--- src/rtl/led_ctrl_pkg.sv ---
// Shared encodings and pattern helpers for the LED mode controller.
// Mode/speed enums plus the pure next-state functions used by the FSM.
package led_ctrl_pkg;

    localparam int CNT_W = 25;
    localparam logic [3:0] PAT_RST = 4'b0001;

    typedef enum logic [1:0] {
        RUN_L = 2'd0,
        RUN_R = 2'd1,
        BLINK = 2'd2,
        HOLD  = 2'd3
    } mode_t;

    typedef enum logic [1:0] {
        SPD_0 = 2'd0,
        SPD_1 = 2'd1,
        SPD_2 = 2'd2,
        SPD_X = 2'd3
    } speed_t;

    function automatic mode_t next_mode(input mode_t m);
        case (m)
            RUN_L:   return RUN_R;
            RUN_R:   return BLINK;
            BLINK:   return HOLD;
            default: return RUN_L;
        endcase
    endfunction

    // SPD_X is never produced but falls back to the slowest speed
    function automatic speed_t next_speed(input speed_t s);
        case (s)
            SPD_0:   return SPD_1;
            SPD_1:   return SPD_2;
            default: return SPD_0;
        endcase
    endfunction

    function automatic logic [3:0] entry_pat(input mode_t m,
                                             input logic [3:0] p);
        case (m)
            RUN_L:   return 4'b0001;
            RUN_R:   return 4'b1000;
            BLINK:   return 4'b1111;
            default: return p;
        endcase
    endfunction

    function automatic logic [3:0] step_pat(input mode_t m,
                                            input logic [3:0] p);
        case (m)
            RUN_L:   return {p[2:0], p[3]};
            RUN_R:   return {p[0], p[3:1]};
            BLINK:   return ~p;
            default: return p;
        endcase
    endfunction

endpackage

--- src/rtl/led_mode_ctrl_tick.sv ---
// Programmable tick generator: one registered tick every limit+1 cycles.
// A clear restarts the count and suppresses the tick on that edge.
import led_ctrl_pkg::*;

module led_tick_gen (
    input  logic             sys_clk,
    input  logic             sys_rst,
    input  logic [CNT_W-1:0] limit,
    input  logic             clear,
    output logic             tick
);

    logic [CNT_W-1:0] cnt;

    always_ff @(posedge sys_clk) begin
        if (sys_rst) begin
            cnt  <= '0;
            tick <= 1'b0;
        end else if (clear) begin
            cnt  <= '0;
            tick <= 1'b0;
        end else if (cnt >= limit) begin
            cnt  <= '0;
            tick <= 1'b1;
        end else begin
            cnt  <= cnt + 1'b1;
            tick <= 1'b0;
        end
    end

endmodule

--- src/rtl/led_mode_ctrl.sv ---
// LED mode controller: mode/speed FSM driven by key pulses and a
// pattern register stepped by the tick generator.
import led_ctrl_pkg::*;

module led_mode_ctrl #(
    parameter logic [CNT_W-1:0] CNT_MAX_S0 = 25'd24_999_999,
    parameter logic [CNT_W-1:0] CNT_MAX_S1 = 25'd12_499_999,
    parameter logic [CNT_W-1:0] CNT_MAX_S2 = 25'd6_249_999
) (
    input  logic       sys_clk,
    input  logic       sys_rst,
    input  logic       key_mode,
    input  logic       key_speed,
    output logic [3:0] led_out,
    output logic [1:0] mode,
    output logic [1:0] speed
);

    mode_t            state, state_nxt;
    speed_t           spd, spd_nxt;
    logic [3:0]       pat, pat_nxt;
    logic [CNT_W-1:0] limit;
    logic             tick;
    logic             key_any;

    assign key_any = key_mode | key_speed;

    always_comb begin
        case (spd)
            SPD_1:   limit = CNT_MAX_S1;
            SPD_2:   limit = CNT_MAX_S2;
            default: limit = CNT_MAX_S0;
        endcase
    end

    led_tick_gen u_tick (
        .sys_clk (sys_clk),
        .sys_rst (sys_rst),
        .limit   (limit),
        .clear   (key_any),
        .tick    (tick)
    );

    always_ff @(posedge sys_clk) begin
        if (sys_rst) begin
            state <= RUN_L;
            spd   <= SPD_0;
            pat   <= PAT_RST;
        end else begin
            state <= state_nxt;
            spd   <= spd_nxt;
            pat   <= pat_nxt;
        end
    end

    // any key pulse discards a coincident tick step
    always_comb begin
        state_nxt = state;
        spd_nxt   = spd;
        pat_nxt   = pat;
        if (key_speed)
            spd_nxt = next_speed(spd);
        if (key_mode) begin
            state_nxt = next_mode(state);
            pat_nxt   = entry_pat(state_nxt, pat);
        end else if (!key_speed && tick) begin
            pat_nxt = step_pat(state, pat);
        end
    end

    assign led_out = ~pat;
    assign mode    = state;
    assign speed   = spd;

endmodule

--- config.mk ---
export PLATFORM = asap7
export DESIGN_NAME = led_mode_ctrl
export DESIGN_NICKNAME = d
export VERILOG_FILES = /design/src/rtl/led_ctrl_pkg.sv /design/src/rtl/led_mode_ctrl_tick.sv /design/src/rtl/led_mode_ctrl.sv
export SDC_FILE = /design/constraint.sdc
export NUM_CORES = 1
export LEC_CHECK = 0
export ABC_AREA = 0
export BUFFER_PORTS_ARGS = -buffer_cell BUFx2_ASAP7_75t_R
export CAP_MARGIN = 5
export CORE_MARGIN = 1.2
export CORE_UTILIZATION = 24
export CORNER = BC
export DETAILED_ROUTE_END_ITERATION = 10
export HOLD_SLACK_MARGIN = 2.0
export MAX_ROUTING_LAYER = M5
export PLACE_DENSITY = 0.4
export SLEW_MARGIN = 20
export SYNTH_ARGS = -nofsm -noshare
export SYNTH_HDL_FRONTEND = slang
export SYNTH_SLANG_ARGS = --single-unit
--- constraint.sdc ---
# times in ps, capacitances in fF
create_clock -name sys_clk -period 330 [get_ports sys_clk]
set_clock_uncertainty 20 [all_clocks]
set_input_delay 33 -clock sys_clk [delete_from_list [all_inputs] [get_ports sys_clk]]
set_output_delay 33 -clock sys_clk [all_outputs]
set_load 5 [all_outputs]
# Yosys cells after proc, flatten, opt, wreduce, memory -nomap -nowiden
# Index checks and enable logic that the tools add are counted.
# Widths: inputs -> output; s select.
totals:
  reg_bits: 34
classes:
  addsub: 1
  n_lt_le_gt_ge: 1
  eq_ne: 7
  mux: 9
  n_bitwise: 2
  reduce_logical: 10
op_table:
  columns: ["cell", "n"]
  rows:
  - ["$pmux 25 s2", 1]
  - ["$add 25x1->25 const B", 1]
  - ["$ge 25x25->1", 1]
  - ["$pmux 4 s3", 2]
  - ["$mux 4", 2]
  - ["$eq 2x1->1 const B", 3]
  - ["$eq 2x2->1 const B", 3]
  - ["$logic_not 2->1", 3]
  - ["$pmux 2 s3", 1]
  - ["$ne 4x1->1 const B", 1]
  - ["$not 4->4", 1]
  - ["$pmux 2 s2", 1]
  - ["$reduce_bool 4->1", 1]
  - ["$reduce_and 3->1", 1]
  - ["$reduce_or 3->1", 1]
  - ["$mux 2", 1]
  - ["$reduce_bool 2->1", 1]
  - ["$reduce_or 2->1", 1]
  - ["$logic_and 1x1->1", 1]
  - ["$logic_not 1->1", 1]
  - ["$mux 1", 1]
  - ["$or 1x1->1", 1]

# Longest topological paths before layout
# Gate-level depths: netlist (run 1).
logic_depth:
  word_depth: 6
  mapped_depth: 9
  mapped_depth_nobuf: 6

# Hierarchy
# A second synthesis (run 1) with hierarchy kept.
unflattened:
  hier_cells: 260
  hier_area_um2: 34.073
by_module_without_submodules:
  columns: ["mod", "instances", "cells_each", "area_each_um2", "seq_area_each_um2"]
  rows:
  - ["led_tick_gen", 1, 181, 24.990, 7.582]
  - ["led_mode_ctrl", 1, 79, 9.083, 2.333]

# Worst setup path after synthesis (run 1)
# No wires, ideal clock.
synth_path:
  path_kind: "reg-to-reg"
  startpoint: "register u_tick.cnt[0]"
  endpoint: "register u_tick.cnt[19]"
  t_arrival_ps: 228.8
  t_required_ps: 294.7
  setup_slack_ps: 65.8
  path_stages_with_launch: 8
  path_buffers: 1
  synth_period_minus_slack_ps: 264.2
  path_cell_list: "DFFHQNx1 > OR4x1 > BUFx6f > OR3x2 > OR4x2 > OR2x2 > XOR2x2 > AND4x1"
synth_via:
  elab_chain_len: 2
  elab_cells_between_ends: 3
  cone_classes: "add/sub: 1; order compare: 1; reduce/logical: 1"
synth_lines:
  columns: ["element", "line", "text"]
  rows:
  - ["start, declared", "led_mode_ctrl_tick.sv:13", "logic [CNT_W-1:0] cnt;"]
  - ["start signal, assigned", "led_mode_ctrl_tick.sv:26", "cnt <= cnt + 1'b1;"]
  - ["$ge 25x25->1", "led_mode_ctrl_tick.sv:22", "end else if (cnt >= limit) begin"]
  - ["$reduce_or 3->1 (no line)", null, null]
# Parallel ways exist; a longest one is shown, timed or not.
# A chain may end at the register's enable or synchronous reset.

# Worst setup path in the final report (run 1)
# Ends and elaborated chain as after synthesis.

==> results of run 1 <==
-- layout make-up --
class | count | area, um2 | area share (%)
flip-flops and latches | 34 | 9.91 | 28.9
clock buffers | 7 | 0.656 | 1.91
clock inverters | 1 | 0.0729 | 0.213
repair buffers | 20 | 1.57 | 4.59
well taps | 82 | 2.39 | 6.97
multi-input cells | 162 | 18.7 | 54.6
inverters | 21 | 0.948 | 2.76
-- metrics by stage --
step | hold slack [ps] | cell area [um2] | power [uW]
floorplan | 8.26 | 31.6 | 215
global placement | 25.9 | 33.2 | 224
detailed placement | 25.4 | 33.2 | 223
CTS | 4.01 | 34.3 | 321
global route | 4.85 | 34.3 | 329
finish | 4.68 | 34.3 | 319
-- worst max-delay path, delay by kind of cell, from the launching register on --
kind | cells | cell delay (ps)
xor gates and xnor gates | 1 | 25
and+or+nand+nor | 5 | 182
DFF | 1 | 50
-- cell usage after synthesis, drive strengths merged, types with 2 or more instances --
cell	number	area [um2]
OAI22	2	0.292
NAND2	9	0.787
OAI21	11	1.28
AOI211	5	0.875
OA21	7	0.714
AO21	8	0.700
AND5	4	0.642
OR3	20	1.88
BUF	16	1.98
XNOR2	13	2.11
OA211	7	0.816
AND3	8	0.744
DFFHQN	34	9.91
AOI21	4	0.467
AND4	18	2.07
OR4	10	1.05
NOR2	2	0.175
XOR2	9	1.44
OR5	3	0.350
AND2	9	0.787
INV	21	0.948
OR2	8	0.700
-- registers in the layout (all words and copies together), names as in the netlist --
register	cells
mode	2
u_tick.cnt	25
speed	2
pat	4
u_tick.tick	1
-- layer usage --
| layer | vias up | part of all wire [%] | wire [um] |
|---|---|---|---|
| M4 | 12 | 4.4 | 26 |
| M5 | 0 | 2.0 | 12 |
| M7 | - | 0 | 0 |
| M6 | 0 | 0 | 0 |
| M1 | 854 | - | - |
| M3 | 68 | 45 | 269 |
| M2 | 1177 | 48 | 288 |
-- where the power goes --
group | switching, uW | internal (uW) | leakage (uW)
Combinational | 25.4 | 24.8 | 0.0149
Sequential | 8.87 | 160 | 0.00556
Clock | 54.6 | 45.6 | 0.000516
Total | 88.9 | 230 | 0.0209
-- worst max-delay path by stage --
| stage | from | to | slack (ps) | cells after the start |
|---|---|---|---|---|
| after global placement | u_tick.cnt[0] | u_tick.cnt[19] | 43 | 6 |
| after CTS | u_tick.cnt[0] | u_tick.cnt[19] | 44 | 6 |
| after global routing | u_tick.cnt[0] | u_tick.cnt[5] | 34 | 7 |
| final | u_tick.cnt[0] | u_tick.cnt[19] | 42 | 6 |
| after floorplan | u_tick.cnt[0] | u_tick.cnt[19] | 66 | 7 |
| after detailed placement | u_tick.cnt[0] | u_tick.cnt[19] | 41 | 6 |
-- cell families (layout without fill, tap and decap cells) --
logic type	count (synthesis)	in the layout	share of synthesized area, %
buffers and inverters	37	49	9.28
and+or+nand+nor	92	92	29.6
xor gates and xnor gates	22	22	11.3
AOI/OAI and AO/OA	48	48	18.5
DFF	34	34	31.4
-- timing repair --
item,4_1_cts,5_1_grt
endpoints found under the setup margin,0,0
setup buffers,0,0
endpoints found under the hold margin,3,0
hold buffers,5,0
==> impl_metrics.tcl, run 1 <==
set metrics [dict create \
    ys_seq_area_share_pct 31.4 \
    first_iter_violations 35 \
    ys_warn_count 1 \
    use_m3_pct 7.07 \
    cp_max_fo 9 \
    io_buffers 11 \
    cts_made_buffers 5 \
    grt_max_degree 27 \
    required_ps 344 \
    busiest_layer "M2" \
    fin_setup_tns_ps 0 \
    fin_nets 248 \
    final_cell_mix "DFFHQNx1, INVx1, BUFx2" \
    path_cells "OR4x1 -> OR3x2 -> OR4x2 -> OR2x2 -> XOR2x2 -> AND4x1" \
    dieArea_um2 192 \
    ios 12 \
    p_leak_uw 0.0209 \
    n_fill_cell 597 \
    grt_pass1_wl_um 963 \
    htreeDepth 2 \
    place.gp.congestion 0.562 \
    r2r_setup_slack_ps 42 \
    slowest_stage "OR4x1" \
    whs_endpoint "speed[1]" \
    syn_avg_cell_area_um2 0.136 \
    finalHoldViolCount 0 \
    area_delta_synth_final_pct 8.59 \
    die_w_um 13.9 \
    syn_area_um2 31.6 \
    rsz0062_at_grt "false" \
    clock-sinks 34 \
    synth_nets 237 \
    drc 0 \
    drive_above_1_share_pct 44.5 \
    final_common_cell "DFFHQNx1" \
    r2r_end "u_tick.cnt[19]" \
    drtAntennaViolNets 0 \
    synth_cell_types 37 \
    power_density_nw_per_um2 9300 \
    holdPathStages 3 \
    final_core_util_pct 27.2 \
    m4_usage_pct 1.18 \
    rows 41 \
    dp_cells 314 \
    coreArea_um2 126 \
    status "completed" \
    crit_type "reg2reg" \
    crit_arrival_ps 302 \
    endpoint_kind "flop" \
    synth-async-reset-ratio_pct 0 \
    ys_seq_elements 34 \
    fin_crit_ps 288 \
    period_share_pct 87.3 \
    drt-pass1-iter-count 2 \
    viasPerCell 6.46 \
    worst_pin_slew_ps 108 \
    cts_resized 0 \
    wirelength_um 597 \
    reg2reg_depth 6 \
    critPathMaxStageDelay_ps 52 \
    root_buffer "BUFx4" \
    initial_core_util_pct 25.0 \
    m2_usage_pct 9.55 \
    cp-start-kind "flop" \
    reg2reg_from "u_tick.cnt[0]" \
    dp_slack_ps 40.6 \
    globalRouteTotalUtil_pct 5.04 \
    cts_tree "done" \
    setup_ws_ps 41.8 \
    cap_violations 0 \
    fmax_mhz 3470 \
    setup-violations-final 0 \
    vias 2111 \
    cts.clk_slew.worst_paths_ps 16 \
    hold_path.class "in2reg" \
    grt_pass1_vias 1969 \
    synthFlopType "DFFHQNx1" \
    clock_latency_ps 42 \
    ir_drop_uv 1810 \
    relSlewSlack_pct 66.3 \
    report.final.slew_viol_count 0 \
    netlist_instances 233 \
    cts_buffer_depth 2 \
    hpwlAfterDp_um 424 \
    grt_overflow 0 \
    wire_per_inst_um 1.83 \
    antennaDiodeCount 0 \
    min_from "key_speed" \
    layout.cells.non_filler 327 \
    die_h_um 13.9 \
]
No activity file was read; power rests on OpenSTA's default activity.
==> run 2, diff against run 1 <==
--- a/config.mk
+++ b/config.mk
@@ -11,6 +11,7 @@
 export CORE_MARGIN = 1.2
 export CORE_UTILIZATION = 24
 export CORNER = BC
+export CTS_BUF_LIST = BUFx8_ASAP7_75t_R
 export DETAILED_ROUTE_END_ITERATION = 10
 export HOLD_SLACK_MARGIN = 2.0
 export MAX_ROUTING_LAYER = M5
==> impl_metrics.tcl, run 2 (synthesis results as in run 1) <==
set metrics [dict create \
    dieArea_um2 192 \
    fin_crit_ps 287 \
    cp_max_fo 9 \
    worst_pin_slew_ps 108 \
    power_density_nw_per_um2 10100 \
    cts.clk_slew.worst_paths_ps 11 \
    antennaDiodeCount 0 \
    crit_arrival_ps 296 \
    die_w_um 13.9 \
    globalRouteTotalUtil_pct 5.03 \
    hold_path.class "in2reg" \
    cts_made_buffers 5 \
    whs_endpoint "pat[2]" \
    min_from "key_mode" \
    root_buffer "BUFx8" \
    clock-sinks 34 \
    fin_nets 245 \
    first_iter_violations 48 \
    n_fill_cell 601 \
    drive_above_1_share_pct 43.0 \
    fmax_mhz 3480 \
    place.gp.congestion 0.562 \
    final_common_cell "DFFHQNx1" \
    drt-pass1-iter-count 2 \
    relSlewSlack_pct 66.4 \
    grt_max_degree 27 \
    cp-start-kind "flop" \
    viasPerCell 6.48 \
    period_share_pct 87.1 \
    cts_buffer_depth 2 \
    m2_length_um 284 \
    final_cell_mix "DFFHQNx1, INVx1, AND4x2" \
    p_leak_uw 0.0211 \
    reg_top3 "u_tick.cnt x25, pat x4" \
    grt_pass1_vias 1960 \
    drc 0 \
    coreArea_um2 126 \
    hpwlAfterDp_um 424 \
    rows 41 \
    endpoint_kind "flop" \
    dr_wl_m3_um 267 \
    wire_per_inst_um 1.82 \
    cts_tree "done" \
    crit_type "reg2reg" \
    grt_pass1_wl_um 962 \
    io_buffers 11 \
    vias 2098 \
    grt_overflow 0 \
    area_delta_synth_final_pct 8.87 \
    status "completed" \
    ir_drop_uv 2100 \
    largest_reg_flops 25 \
    htreeDepth 2 \
    cap_violations 0 \
    clock_latency_ps 36 \
    ios 12 \
    holdPathStages 3 \
    die_h_um 13.9 \
    r2r_setup_slack_ps 43 \
    reg2reg_depth 6 \
    drtAntennaViolNets 0 \
    fin_setup_tns_ps 0 \
    top_register "u_tick.cnt" \
    wl_m4_um 26 \
    finalHoldViolCount 0 \
    initial_core_util_pct 25.0 \
    rsz0062_at_grt "false" \
    reg2reg_from "u_tick.cnt[0]" \
    report.final.slew_viol_count 0 \
    postCtsSetupBuffers 0 \
    total_power_uw 347 \
    wirelength_um 590 \
    setup-violations-final 0 \
    required_ps 339 \
    r2r_end "u_tick.cnt[19]" \
]
==> run 2: cell count changes in the layout (fill, tap and decap cells not counted), sizes merged <==
cell  delta
INV      +2
BUF      -5
==> run 2: timing repair <==
action / CTS / global route
hold buffers: 2 / 0
endpoints found under the setup margin: 0 / 0
gates resized for setup: 0 / 0
hold endpoints to repair: 3 / 0
==> run 2: area by class of cell <==
class | instances | area, um2 | area share [%]
multi-input cells | 162 | 18.7 | 54.5
flip-flops and latches | 34 | 9.91 | 28.8
well taps | 82 | 2.39 | 6.96
repair buffers | 17 | 1.36 | 3.94
inverters | 21 | 0.948 | 2.76
clock buffers | 5 | 0.875 | 2.54
clock inverters | 3 | 0.160 | 0.466
==> run 2: metrics by stage <==
| step | worst slack, ps | instances | hold WS (ps) | cell area [um2] | utilization [%] |
|---|---|---|---|---|---|
| finish | 42.6 | 324 | 8.70 | 34.4 | 27.3 |
| global route | 35.5 | 324 | 8.95 | 34.4 | 27.3 |
| CTS | 44.3 | 324 | 7.97 | 34.4 | 27.3 |
| detailed placement | 40.6 | 314 | 25.4 | 33.2 | 26.3 |
| global placement | 42.6 | 314 | 25.9 | 33.2 | 26.3 |
| floorplan | 65.8 | 233 | 8.26 | 31.6 | - |
==> run 2: worst max path at each step <==
stage | cells after the start | from | slack [ps] | end
floorplan | 7 | u_tick.cnt[0] | 66 | u_tick.cnt[19]
global placement | 6 | u_tick.cnt[0] | 43 | u_tick.cnt[19]
detailed placement | 6 | u_tick.cnt[0] | 41 | u_tick.cnt[19]
CTS | 6 | u_tick.cnt[0] | 44 | u_tick.cnt[19]
global route | 7 | u_tick.cnt[0] | 36 | u_tick.cnt[5]
finish | 6 | u_tick.cnt[0] | 43 | u_tick.cnt[19]
==> run 2: layer usage <==
metal	up-vias	GRT usage, %	part of all wire [%]
M1	848	-	-
M2	1167	9.55	48
M3	73	7.06	45
M4	10	1.18	4.4
M5	0	1.09	2.0
M6	0	-	0
M7	-	-	0
==> run 2: power by group <==
| part | internal [uW] | switching (uW) |
|---|---|---|
| registers | 161 | 8.85 |
| logic | 24.1 | 25.1 |
| clock network | 71.5 | 57.4 |
==> run 2: critical path: stages, from the launching register on <==
cell and delay, ps:
DFFHQNx1 49, OR4x1 52, OR3x2 42, OR4x2 41, OR2x2 24, XOR2x2 25
AND4x1 22
